==> src/rtl/pipe_stage_reg.sv <==
// Pipeline stage register: control+data under valid/ready, optional 2-entry skid buffer, bubble counter.
// One-cycle latency; SKID=1 registers in_ready off skid occupancy, SKID=0 passes out_ready through.
module pipe_stage_reg #(
  parameter int CTRL_W = 8,
  parameter int DATA_W = 96,
  parameter int SKID   = 1,
  parameter int CNT_W  = 16
) (
  input  logic              clk,
  input  logic              reset,
  input  logic              flush,
  input  logic              in_valid,
  output logic              in_ready,
  input  logic [CTRL_W-1:0] in_ctrl,
  input  logic [DATA_W-1:0] in_data,
  output logic              out_valid,
  input  logic              out_ready,
  output logic [CTRL_W-1:0] out_ctrl,
  output logic [DATA_W-1:0] out_data,
  output logic [CNT_W-1:0]  bubble_cnt
);

  localparam logic [CNT_W-1:0] CNT_MAX = '1;

  logic              main_vld;
  logic [CTRL_W-1:0] main_ctrl;
  logic [DATA_W-1:0] main_data;
  logic              skid_vld;
  logic [CTRL_W-1:0] skid_ctrl;
  logic [DATA_W-1:0] skid_data;
  logic              accept;
  logic              emit;

  always_comb begin
    if (SKID != 0) begin
      in_ready = ~skid_vld & ~flush;
    end else begin
      in_ready = (out_ready | ~main_vld) & ~flush;
    end
  end

  assign accept    = in_valid & in_ready;
  assign emit      = main_vld & out_ready;
  assign out_valid = main_vld;
  assign out_ctrl  = main_ctrl;
  assign out_data  = main_data;

  // Control is cleared whenever main goes empty so out_ctrl is always a bubble when invalid.
  always_ff @(posedge clk) begin
    if (reset) begin
      main_vld  <= 1'b0;
      main_ctrl <= '0;
      main_data <= '0;
    end else if (flush) begin
      main_vld  <= 1'b0;
      main_ctrl <= '0;
    end else if (emit | ~main_vld) begin
      if ((SKID != 0) && skid_vld) begin
        main_vld  <= 1'b1;
        main_ctrl <= skid_ctrl;
        main_data <= skid_data;
      end else if (accept) begin
        main_vld  <= 1'b1;
        main_ctrl <= in_ctrl;
        main_data <= in_data;
      end else begin
        main_vld  <= 1'b0;
        main_ctrl <= '0;
      end
    end
  end

  // Skid only fills when main is stalled; an emit always drains it into main.
  always_ff @(posedge clk) begin
    if (reset) begin
      skid_vld  <= 1'b0;
      skid_ctrl <= '0;
      skid_data <= '0;
    end else if (flush) begin
      skid_vld <= 1'b0;
    end else if (SKID != 0) begin
      if (main_vld & ~emit & accept) begin
        skid_vld  <= 1'b1;
        skid_ctrl <= in_ctrl;
        skid_data <= in_data;
      end else if (emit) begin
        skid_vld <= 1'b0;
      end
    end
  end

  always_ff @(posedge clk) begin
    if (reset) begin
      bubble_cnt <= '0;
    end else if (~main_vld && (bubble_cnt != CNT_MAX)) begin
      bubble_cnt <= bubble_cnt + 1'b1;
    end
  end

endmodule

==> config.mk <==
export PLATFORM = ihp-sg13g2
export DESIGN_NAME = pipe_stage_reg
export DESIGN_NICKNAME = d
export VERILOG_FILES = /design/src/rtl/pipe_stage_reg.sv
export SDC_FILE = /design/constraint.sdc
export NUM_CORES = 1
export LEC_CHECK = 0
export BUFFER_PORTS_ARGS = -buffer_cell sg13g2_buf_2
export CAP_MARGIN = 0
export CORE_MARGIN = 24
export CORE_UTILIZATION = 47
export CTS_CLUSTER_SIZE = 5
export DETAILED_ROUTE_END_ITERATION = 8
export HOLD_SLACK_MARGIN = 0.1
export PLACE_DENSITY = 0.71
export SYNTH_ARGS = -nofsm -noshare
export SYNTH_HDL_FRONTEND = slang
export SYNTH_SLANG_ARGS = --single-unit
==> constraint.sdc <==
create_clock -name clk -period 1.6 [get_ports clk]
set_clock_uncertainty 0.1 [all_clocks]
set_input_delay 0.08 -clock clk [delete_from_list [all_inputs] [get_ports clk]]
set_output_delay 0.08 -clock clk [all_outputs]
set_load 0.01 [all_outputs]
==> After elaboration in Yosys (flattened, before gate mapping) <==
Cells that the tools add are included.
{ "word_totals": {"register_bits": 226} }
{ "classes": {"add_sub_neg": 1, "n_eq_ne": 1, "n_mux": 8, "bitwise_logic": 10, "n_reduce_logical": 6} }
{ "op_table": {"columns": ["op", "n"], "rows": [
  ["96-bit two-way mux", 2],
  ["16-bit by 1-bit adder with 16-bit output (second input constant)", 1],
  ["8-bit two-way mux", 2],
  ["16-bit inequality test (second input constant)", 1],
  ["1-bit AND", 5],
  ["1-bit two-way mux", 4],
  ["1-bit inverter", 4],
  ["2-bit nonzero test", 2],
  ["3-bit AND reduction", 1],
  ["2-bit AND reduction", 1],
  ["2-bit OR reduction", 1],
  ["1-bit logical AND", 1],
  ["1-bit bitwise OR", 1]
]} }

==> Longest topological paths before layout <==
Gate-level depths: netlist of the first run.
{ "logic_depth": {"ltp_word": 5, "depth_mapped": 9, "depth_no_buf": 4} }

==> Least setup slack after synthesis of the first run <==
Ideal clock, no wire load.
{ "synth_path": {"path_kind": "register to register", "start": "register main_vld (netlist: out_valid)", "end": "register bubble_cnt[12]", "setup_time_ns": 0.122, "t_arrival_ns": 1.083, "setup_slack_ns": 0.296, "stages_incl_launch_ff": 7, "path_buffers": 2, "cell_sequence": "dfrbpq_1 > buf_16 > nand3b_1 > buf_4 > nor4_2 > and3_1 > mux2_1"} }
{ "synth_between": {"elab_chain_len": 2} }
{ "synth_lines": {"columns": ["item", "line_no", "source"], "rows": [
  ["start, declared", "25", "logic main_vld;"],
  ["start signal, assigned", "51", "main_vld <= 1'b0;"],
  ["start signal, assigned", "55", "main_vld <= 1'b0;"],
  ["start signal, assigned", "59", "main_vld <= 1'b1;"],
  ["1-bit inverter", "95", "end else if (~main_vld && (bubble_cnt != CNT_MAX)) begin"],
  ["1-bit logical AND", "95", null],
  ["end signal, assigned", "96", "bubble_cnt <= bubble_cnt + 1'b1;"],
  ["end, declared", "20", "output logic [CNT_W-1:0] bubble_cnt"]
]} }
Every way passes these cells.
A chain may end at the register's enable or synchronous reset.

==> Worst setup path in the final report of the first run <==
{ "layout_path": {"start": "input reset", "end": "register skid_vld"} }
{ "layout_between": {"elab_chain_len": 1} }
{ "layout_lines": {"columns": ["item", "line_no", "source"], "rows": [
  ["start, declared", "10", "input logic reset,"],
  ["2-bit OR reduction (no line)", null, null],
  ["end signal, assigned", "76", "skid_vld <= 1'b0;"],
  ["end signal, assigned", "80", "skid_vld <= 1'b0;"],
  ["end signal, assigned", "83", "skid_vld <= 1'b1;"],
  ["end, declared", "28", "logic skid_vld;"]
]} }
Every way passes these cells.

==> results.md, run 1 <==
- Main synth FF type: dfrbpq_1
- Leading area contributor after synthesis: dfrbpq_1
- Fill cell count: 1,858
- Max-fanout violation count: 0
- Gr ovfl total: 0
- DRC viols: 0
- Gp weighted congestion: 0.534
- Die Area: 63,400 µm²
- Average wire per standard cell: 25.2 µm
- Synthesized flop and latch total: 226
- Number of max-cap violations: 0
- Status: finished clean
- GRT Overall Usage: 0.0942
- Horiz. Die Dim: 252 µm
- Tmin final: 1.55 ns
- Vias in the first global route: 10,212
- Top cell type's share of synthesized area: 0.567
- DP Wirelength: 34.0 mm
- Vias/cell: 5.34
- CP required: 1.69 ns
- TNS Setup: 0 ns
- # placed instances: 1,634
- Vias: 9,656
- Most Frequent Cell on Critical Path: dlygate4sd3_1
- Clock latency on the worst-skew pair: 0.31 ns
- Clock Sinks: 226
- Initial core utilization: 0.479
- FMAX: 0.646 GHz
- Synth unique cells: 28
- N_taps: 0
- Total wire length: 45.5 mm
- Critical path's slowest cell: dlygate4sd3_1
- Fraction of layout cells with a size suffix above 1: 0.175
- Clock share of power: 0.431
- Pre-CTS WS: 0.0876 ns
- Endpoint class of the critical path: flop
- Post-synthesis xor/xnor area fraction: 0
- DRT iter0 DRCs: 414
- Nets: 1,916
- Post-synthesis compound-gate area fraction: 0.0634
- Slack of the critical path: 0.0524 ns
- First-pass GRT wire length: 69.9 mm
- Switching share of power: 0.162
- Max_slew headroom: 0.861
- Count of standard-cell rows: 53
- Initial antenna violation count: 0
- Setup Buffers After CTS: 0
- Die span in y: 252 µm
- Port Buffers: 230
- Core area: 40,800 µm²
- Final setup vio count: 0
- HP Class: flop to flop
- Top-count cell post-synth: dfrbpq_1
- Internal: 13.1 mW
- Multiplexer share of the synthesized area: 0.0911
- I/O pins: 231
- CP Launch Type: primary input
- Post-synth top cells: dfrbpq_1, nand2_1, nor2_1
- Syn Area/Cell: 17.4 µm²
- Synth area leaders: dfrbpq_1, mux2_1, nand2_1
- Power density cells: 562 nW/µm²
- Worst slew pin tran: 0.349 ns
- Post-route ant nets: 0
- Peak supply drop: 14.1 mV
- Max-slew violations: 0
- Clock Tree Buf Depth: 3
- Largest family of logic cells by synthesized area: simple AND/OR/NAND/NOR gates
- TritonCTS clock tree: done
- Max incr delay on CP: 0.38 ns
- Critical path class: primary input to flop
- Area grow syn2layout: 42.9%
- Fin crit share: 0.967
- Simple-gate share of the synthesized area: 0.231
- CP Buf/Inv Count: 4
- CP Cell Sequence: dlygate4sd3_1, buf_2, or2_1, a21oi_1, dlygate4sd3_1, nor2b_1, dlygate4sd3_1
- Crit-path leading delay family: buffers and inverters
- Flop pwr share: 0.506
- Synthesized area: 19,500 µm²
- Final cell count without fillers: 1,809
- Largest net degree at the start of global routing: 9
- N_diodes: 0
- Mapped Cells: 1,124
- NetSw: 2.53 mW
- Final hold violation count: 0
- RSZ-0062 raised after global routing: no
- Static leakage: 1020 nW
- Synth warn: 1
- CTS Buf Count: 55
- # H-tree levels: 3
- Pre-Repair DR Iteration Count: 5
- Post-synthesis sequential area ratio: 0.567
- Comb pwr share: 0.062
- Clk slew on worst S/H paths: 0.02 ns
- Critical Path AT: 1.64 ns
- Max Fanout on Critical Path: 8
- Clock Tree Root: buf_8
- Post-route core utilization: 0.684
[stage by stage]
step | hold WS [ns] | total power, mW | area, µm²
global placement | 0.159 | 8.76 | 23600
floorplan | 0.0858 | 8.38 | 21100
finish | 0.193 | 15.7 | 27900
detailed placement | 0.160 | 8.77 | 23600
global route | 0.198 | 16.1 | 27900
CTS | 0.194 | 15.7 | 27900
[cell usage in the layout, fill, tap and decap left out, drive strengths merged, types with 11 or more instances in the layout]
| cell type | n |
|---|---|
| nor2 | 208 |
| dlygate4sd3 | 116 |
| nor3 | 113 |
| mux2 | 98 |
| buf | 434 |
| nand2 | 211 |
| nor2b | 11 |
| dfrbpq | 226 |
| a21oi | 116 |
| tiehi | 226 |
[worst min-delay path, cell delays in order (launching register included)]
cell and delay [ns]:
dfrbpq_1 0.17, nand2_1 0.03, a21oi_1 0.05
[worst paths after layout]
path	startpoint	end	slack [ns]	cells past startpoint
worst max-delay path	reset	skid_vld	0.05	7
worst min-delay path	skid_data[35]	skid_data[35]	0.19	2
worst max register to register	out_valid	skid_ctrl[1]	0.10	6
worst min register to register	skid_data[35]	skid_data[35]	0.19	2
[cell type report]
| type | count | area (µm²) | share of cell area |
|---|---|---|---|
| multi-input combinational | 801 | 7540 | 0.270 |
| inverter | 5 | 27.2 | 0.000976 |
| clock inverter | 1 | 5.44 | 0.000195 |
| timing repair buffer | 492 | 5200 | 0.186 |
| tie | 226 | 1640 | 0.0588 |
| clock buffer | 58 | 2410 | 0.0865 |
| sequential | 226 | 11100 | 0.397 |
[power groups by stage]
stage | sequential, mW | clock [mW] | combinational, mW
6_report | 7.94 | 6.77 | 0.973
4_1_cts | 7.94 | 6.82 | 0.960
5_1_grt | 7.95 | 7.06 | 1.07
2_1_floorplan | 8.01 | 0 | 0.371
3_3_place_gp | 7.99 | 0 | 0.774
3_5_place_dp | 7.99 | 0 | 0.780
[sequential cells by signal, summed over array words and instances, names as in the netlist]
name	cells
out_valid	1
skid_data	96
skid_ctrl	8
out_data	96
bubble_cnt	16
skid_vld	1
out_ctrl	8
[cells by family (layout without fill, tap and decap cells)]
| kind of cell | Yosys count | count (layout) |
|---|---|---|
| multiplexers | 98 | 98 |
| AND/OR/NAND/NOR | 572 | 572 |
| AO/OA/AOI/OAI | 131 | 131 |
| other | 1 | 226 |
| buffers and inverters | 96 | 556 |
| flip-flops | 226 | 226 |
[metal layers]
layer   global-route usage  vias to the layer above  routed length (µm)
Metal5                   0                        -                   0
Metal1                   -                     5088                   -
Metal3               0.145                      160               19500
Metal2               0.241                     4408               25200
Metal4            0.000902                        0                 815
[what timing repair did]
item	in CTS	in global routing
hold endpoints to repair	212	0
hold buffers	116	0
resized for setup	0	2
endpoints found under the setup margin	0	6
Power figures use the tool's default switching activity.
==> run 2: changes to the inputs <==
--- a/config.mk
+++ b/config.mk
@@ -7,10 +7,11 @@
 export LEC_CHECK = 0
 export BUFFER_PORTS_ARGS = -buffer_cell sg13g2_buf_2
 export CAP_MARGIN = 0
-export CORE_MARGIN = 24
+export CORE_MARGIN = 20
 export CORE_UTILIZATION = 47
 export CTS_CLUSTER_SIZE = 5
 export DETAILED_ROUTE_END_ITERATION = 8
+export GPL_ROUTABILITY_DRIVEN = 0
 export HOLD_SLACK_MARGIN = 0.1
 export PLACE_DENSITY = 0.71
 export SYNTH_ARGS = -nofsm -noshare
==> constraint.sdc (replaced) <==
create_clock -name clk -period 1.8 [get_ports clk]
set_clock_uncertainty 0.1 [all_clocks]
set_input_delay 0.09 -clock clk [delete_from_list [all_inputs] [get_ports clk]]
set_output_delay 0.09 -clock clk [all_outputs]
set_load 0.01 [all_outputs]
==> run 2 against run 1 <==
Compared with the run above: sequential share of layout area grew 0.18 points; combinational power decreased by 13%; worst setup slack better by 0.18 ns; count of clock-buffer cells in the layout is the same; non-clock buffer count fell by 18; design area down 0.46%; core utilization fell by 0.32 points; first-iteration DRC count up 9.7%; via count fell by 2.9%; critical endpoint is now out_data[36]; global-route usage increased by 0.12 points.
==> results.md, run 2 (synthesis results as in run 1) <==
- Initial core utilization: 0.479 (unchanged)
- Fill cell count: 1,849 (was 1,858)
- FF/Latch Area: 11,100 µm² (unchanged)
- Gr ovfl total: 0 (unchanged)
- Core area: 40,800 µm² (unchanged)
- I/O pins: 231 (unchanged)
- Port Buffers: 230 (unchanged)
- Count of standard-cell rows: 53 (unchanged)
- Horiz. Die Dim: 244 µm (was 252 µm)
- Nets: 1,898 (was 1,916)
- Status: finished clean (unchanged)
- Fraction of layout cells with a size suffix above 1: 0.178 (was 0.175)
- FMAX: 0.637 GHz
- Critical path class: flop to flop (was primary input to flop)
- Initial antenna violation count: 0 (unchanged)
- Vias: 9,373 (was 9,656)
- Vias/cell: 5.23 (was 5.34)
- Area grow syn2layout: 42.3% (was 42.9%)
- Vias in the first global route: 10,037 (was 10,212)
- Flop-to-flop setup slack: 0.23 ns (was 0.10 ns)
- First-pass GRT wire length: 67.2 mm (was 69.9 mm)
- Fin crit share: 0.872
- Pre-Repair DR Iteration Count: 5 (unchanged)
- Final hold violation count: 0 (unchanged)
- CP required: 1.88 ns (was 1.69 ns)
- DP Wirelength: 32.5 mm (was 34.0 mm)
- Static leakage: 1040 nW (was 1020 nW)
- Number of max-cap violations: 0 (unchanged)
- Clock Tree Buf Depth: 3 (unchanged)
- CTS Buf Count: 55 (unchanged)
- Average wire per standard cell: 24.1 µm (was 25.2 µm)
- Clock Sinks: 226 (unchanged)
- Total wire length: 43.1 mm (was 45.5 mm)
- Max-fanout violation count: 0 (unchanged)
- Hold_sp: skid_data[46] (was skid_data[35])
- Critical R2R Capture: out_data[36] (was skid_ctrl[1])
- Die Area: 59,400 µm² (was 63,400 µm²)
- RSZ-0062 raised after global routing: no (unchanged)
- CP Launch Type: flop (was primary input)
- Final setup vio count: 0 (unchanged)
- Multi-input logic area: 7530 µm² (was 7540 µm²)
- CP Capture Point: out_data[36] (was skid_vld)
- N_diodes: 0 (unchanged)
- Max_slew headroom: 0.861 (about the same)
- Worst slew pin tran: 0.348 ns (was 0.349 ns)
- Worst r2r src: skid_vld (was out_valid)
- Endpoint class of the critical path: flop (unchanged)
- Max Fanout on Critical Path: 8 (unchanged)
- N_taps: 0 (unchanged)
- TNS Setup: 0 ns (unchanged)
- Fin area: 27,800 µm² (was 27,900 µm²)
- Tmin final: 1.57 ns
- Post-route ant nets: 0 (unchanged)
- DRT iter0 DRCs: 454 (was 414)
- Largest net degree at the start of global routing: 9 (unchanged)
- R2r worst-path depth: 6 (unchanged)
- Clk slew on worst S/H paths: 0.02 ns (about the same)
- GRT Overall Usage: 0.0954 (was 0.0942)
- Die span in y: 244 µm (was 252 µm)
- Peak supply drop: 9.50 mV (was 14.1 mV)
- Clock latency on the worst-skew pair: 0.31 ns (about the same)
- Worst setup startpoint: skid_vld (was reset)
- DRC viols: 0 (unchanged)
- Commonest non-fill, non-tap cell in the layout: buf_2 (unchanged)
- Max-slew violations: 0 (unchanged)
- HP Class: flop to flop (unchanged)
- Commonest cells after routing, fill and taps aside: buf_2, dfrbpq_1, tiehi (unchanged)
- DP Area: 23,600 µm² (about the same)
- Clock Tree Root: buf_8 (unchanged)
- TritonCTS clock tree: done (unchanged)
- Post_cts resized: 0 (unchanged)
- Power density cells: 501 nW/µm² (was 562 nW/µm²)
- Critical Path AT: 1.65 ns (was 1.64 ns)
- # H-tree levels: 3 (unchanged)
-- run 2: changes by cell type in the layout (fill, tap and decap cells not counted), sizes merged --
cell | previous run | this run
buf | 434 | 423
dlygate4sd3 | 116 | 109
-- run 2: critical path, cell delays in order (launching register included) --
cell and delay [ns]:
dfrbpq_1 0.23, buf_1 0.22, buf_1 0.26, buf_1 0.27, mux2_1 0.22, nor2_1 0.09, nor3_1 0.05
-- run 2: layer usage --
layer   up-vias  track usage  wire length [µm]
Metal5        -            0                10
Metal2     4196        0.243             23600
Metal1     5037            -                 -
Metal3      138        0.147             18600
Metal4        2      0.00126               855
-- run 2: layout make-up --
| class | instances | share of cell area |
|---|---|---|
| inverters | 5 | 0.000980 |
| clock inverters | 1 | 0.000196 |
| multi-input cells | 801 | 0.271 |
| repair buffers | 474 | 0.183 |
| flip-flops and latches | 226 | 0.399 |
| clock buffers | 58 | 0.0869 |
| tie cells | 226 | 0.0591 |
-- run 2: how the worst min path moves through the flow --
stage / cells after the start / to / slack (ns)
3_5_place_dp: 3 / skid_ctrl[1] / 0.17
3_3_place_gp: 3 / skid_ctrl[1] / 0.17
2_1_floorplan: 2 / skid_ctrl[0] / 0.1
4_1_cts: 2 / skid_data[84] / 0.20
5_1_grt: 2 / skid_data[84] / 0.21
6_report: 2 / skid_data[46] / 0.20
-- run 2: repair_timing --
action	4_1_cts	5_1_grt
hold buffers	109	0
endpoints found under the hold margin	212	0
setup buffers	0	0
-- run 2: stage by stage --
step | utilization | std cells | setup slack (ns) | hold WS [ns] | total power, mW
after floorplan | - | 1349 | 0.496 | 0.0958 | 7.45
after detailed placement | 0.578 | 1623 | 0.242 | 0.173 | 7.79
after global routing | 0.681 | 1791 | 0.130 | 0.208 | 14.3
after global placement | 0.578 | 1623 | 0.276 | 0.169 | 7.79
after CTS | 0.681 | 1791 | 0.234 | 0.195 | 13.9
final | 0.681 | 1791 | 0.231 | 0.195 | 13.9
-- run 2: report_power, final --
group          total, mW  switching (mW)  internal (mW)
clock               6.00            1.74           4.25
sequential          7.06          0.0609           7.00
combinational      0.844           0.414          0.429
total               13.9            2.22           11.7
==> run 3: changes to the inputs <==
--- a/config.mk
+++ b/config.mk
@@ -5,6 +5,7 @@
 export SDC_FILE = /design/constraint.sdc
 export NUM_CORES = 1
 export LEC_CHECK = 0
+export ABC_AREA = 1
 export BUFFER_PORTS_ARGS = -buffer_cell sg13g2_buf_2
 export CAP_MARGIN = 0
 export CORE_MARGIN = 20
==> run 3 against run 2 <==
Compared with the run above: worst setup slack got worse by 0.099 ns; critical path depth increased by 5; core utilization increased by 2.0 points; register-to-register slack worse by 0.099 ns; critical path type unchanged; critical endpoint is now bubble_cnt[11]; largest power group unchanged.
==> results.md, run 3 <==
- N_diodes: 0 (unchanged)
- Endpoint class of the critical path: flop (unchanged)
- Routed wl Metal4: 1.06 mm (was 855 µm)
- Largest net degree at the start of global routing: 9 (unchanged)
- Clk slew on worst S/H paths: 0.02 ns (about the same)
- Initial core utilization: 0.481 (was 0.479)
- Clock Sinks: 226 (unchanged)
- I/O pins: 231 (unchanged)
- Vias in the first global route: 10,084 (was 10,037)
- Fin crit share: 0.926 (was 0.872)
- Core area: 39,300 µm² (was 40,800 µm²)
- Internal: 11.6 mW (was 11.7 mW)
- Max incr delay on CP: 0.20 ns (was 0.27 ns)
- Synth unique cells: 24 (was 28)
- CP required: 1.89 ns (was 1.88 ns)
- Clock share of power: 0.433 (was 0.431)
- CTS Buf Count: 55 (unchanged)
- Flop pwr share: 0.509 (was 0.508)
- Die Area: 57,900 µm² (was 59,400 µm²)
- Count of standard-cell rows: 52 (was 53)
- Area grow syn2layout: 45.7% (was 42.3%)
- Peak supply drop: 17.9 mV (was 9.50 mV)
- CP Cell Sequence: nand2_2, nor3_2, nand4_1, nor3_2, nand3_1, nor3_2, nand3_1, buf_2, nand2_2, nand2_2, a21oi_1 (was buf_1, buf_1, buf_1, mux2_1, nor2_1, nor3_1)
- # H-tree levels: 3 (unchanged)
- Synthesized flop and latch total: 226 (unchanged)
- Synth warn: 1 (unchanged)
- Tmin final: 1.67 ns (was 1.57 ns)
- Die span in y: 241 µm (was 244 µm)
- TritonCTS clock tree: done (unchanged)
- Synthesized area: 18,900 µm² (was 19,500 µm²)
- DP Area: 23,300 µm² (was 23,600 µm²)
- Vias: 9,775 (was 9,373)
- Switching share of power: 0.159 (was 0.160)
- Pre-CTS WS: 0.0475 ns (was 0.242 ns)
- Average wire per standard cell: 22.6 µm (was 24.1 µm)
- Power density cells: 502 nW/µm² (was 501 nW/µm²)
- Total wire length: 42.1 mm (was 43.1 mm)
- Leading area contributor after synthesis: dfrbpq_1 (unchanged)
- Mapped Cells: 1,150 (was 1,124)
- Commonest non-fill, non-tap cell in the layout: a21oi_1 (was buf_2)
- Top cell type's share of synthesized area: 0.585 (was 0.567)
- Final setup vio count: 0 (unchanged)
- Clock Tree Root: buf_8 (unchanged)
- First-pass GRT wire length: 65.9 mm (was 67.2 mm)
- Final hold violation count: 0 (unchanged)
- DRT iter0 DRCs: 451 (was 454)
- Critical path class: flop to flop (unchanged)
- Critical path's slowest cell: dfrbpq_2 (was buf_1)
- Static leakage: 959 nW (was 1040 nW)
- Fraction of layout cells with a size suffix above 1: 0.176 (was 0.178)
- Initial antenna violation count: 0 (unchanged)
- Top-count cell post-synth: a21oi_1 (was dfrbpq_1)
- Post-synthesis sequential area ratio: 0.585 (was 0.567)
- GRT Overall Usage: 0.0948 (was 0.0954)
- Synth area leaders: dfrbpq_1, a21oi_1, o21ai_1 (was dfrbpq_1, mux2_1, nand2_1)
- Status: finished clean (unchanged)
- Metal2 Wirelength: 23.6 mm (about the same)
- Total chip power: 13.8 mW (was 13.9 mW)
- WL Metal3: 17.5 mm (was 18.6 mm)
- DRC viols: 0 (unchanged)
- Worst slew pin tran: 0.252 ns (was 0.348 ns)
- N_taps: 0 (unchanged)
- Clock latency on the worst-skew pair: 0.31 ns (about the same)
- Gr ovfl total: 0 (unchanged)
- Slack of the critical path: 0.132 ns (was 0.231 ns)
- Post-synth top cells: a21oi_1, dfrbpq_1, o21ai_1 (was dfrbpq_1, nand2_1, nor2_1)
- Vias/cell: 5.25 (was 5.23)
- Nets: 1,969 (was 1,898)
- Number of max-cap violations: 0 (unchanged)
- CP Buf/Inv Count: 1 (was 3)
- Max-fanout violation count: 0 (unchanged)
- CP Launch Type: flop (unchanged)
- Post-route ant nets: 0 (unchanged)
- Syn Area/Cell: 16.4 µm² (was 17.4 µm²)
- Pre-Repair DR Iteration Count: 4 (was 5)
- Critical Path AT: 1.75 ns (was 1.65 ns)
- Comb pwr share: 0.058 (was 0.061)
- Port Buffers: 230 (unchanged)
- Crit-path leading delay family: simple AND/OR/NAND/NOR gates (was buffers and inverters)
- Fin area: 27,600 µm² (was 27,800 µm²)
- Main synth FF type: dfrbpq_1 (unchanged)
- NetSw: 2.20 mW (was 2.22 mW)
- HP Class: flop to flop (unchanged)
- Horiz. Die Dim: 241 µm (was 244 µm)
- FMAX: 0.600 GHz (was 0.637 GHz)
- Max-slew violations: 0 (unchanged)
- DP Wirelength: 31.1 mm (was 32.5 mm)
- Fill cell count: 1,788 (was 1,849)
- Commonest cells after routing, fill and taps aside: a21oi_1, buf_2, tiehi (was buf_2, dfrbpq_1, tiehi)
- Clock Tree Buf Depth: 3 (unchanged)
- Max_slew headroom: 0.900 (was 0.861)
- Max Fanout on Critical Path: 7 (was 8)
==> run 3: cell types whose count changed after synthesis, sizes merged, moves of 4 or more <==
cell	before	now
mux2	98	0
nand2	211	28
inv	5	121
nor2	208	24
nor4	4	0
nor2b	11	97
buf	91	96
nand3	7	11
xnor2	0	4
o21ai	6	201
a21oi	116	312
nor3	113	15
and3	4	0
==> run 3: layout make-up <==
| class | count | area, µm² | area share |
|---|---|---|---|
| Inverter | 121 | 660 | 0.0240 |
| Tie cell | 226 | 1640 | 0.0595 |
| Clock buffer | 58 | 2410 | 0.0875 |
| Multi-Input combinational cell | 706 | 6440 | 0.234 |
| Sequential cell | 226 | 11100 | 0.402 |
| Clock inverter | 1 | 5.44 | 0.000197 |
| Timing Repair Buffer | 524 | 5330 | 0.193 |
==> run 3: cells by family after synthesis <==
logic type | count (synthesis) | synth area share
AOI/OAI and AO/OA | 521 | 0.252
xor gates and xnor gates | 4 | 0.00307
buffers and inverters | 217 | 0.0740
DFF | 226 | 0.585
other | 1 | 0.000384
and+or+nand+nor | 181 | 0.0848
==> run 3: path summary, 6_finish.rpt <==
kind | startpoint | endpoint | slack (ns) | cells after the start
worst max-delay path | bubble_cnt[1] | bubble_cnt[11] | 0.13 | 11
worst min-delay path | skid_data[77] | skid_data[77] | 0.18 | 2
worst max register to register | bubble_cnt[1] | bubble_cnt[11] | 0.13 | 11
worst min register to register | skid_data[77] | skid_data[77] | 0.18 | 2
==> run 3: power groups by stage <==
stage	Clock, mW	Sequential, mW	Combinational [mW]
2_1_floorplan	0	7.10	0.305
3_3_place_gp	0	7.09	0.615
3_5_place_dp	0	7.09	0.626
4_1_cts	6.04	7.04	0.779
5_1_grt	6.26	7.05	0.884
6_report	5.99	7.04	0.799
==> run 3: tightest hold or removal path: stages (launching register included) <==
cell      delay [ns]
dfrbpq_1        0.17
inv_1           0.03
a21oi_1         0.05
==> run 3: what timing repair did <==
item	CTS	global route
hold endpoints to repair	216	0
setup endpoints to repair	0	13
setup buffers	0	8
resized for setup	0	7
hold buffers	109	0
==> run 3: per-stage QoR <==
stage,cells,hold slack (ns),TNS [ns],util
after CTS,1854,0.186,0,0.699
after global placement,1684,0.175,0,0.592
after floorplan,1375,0.121,0,-
after global routing,1862,0.196,-0.206,0.701
after detailed placement,1686,0.179,0,0.592
final,1862,0.182,0,0.701
==> run 3: per-layer routing <==
metal | vias up | track usage | share of wire
Metal1 | 5277 | - | -
Metal2 | 4324 | 0.245 | 0.56
Metal3 | 172 | 0.143 | 0.41
Metal4 | 2 | 0.00263 | 0.025
Metal5 | - | 0 | 0
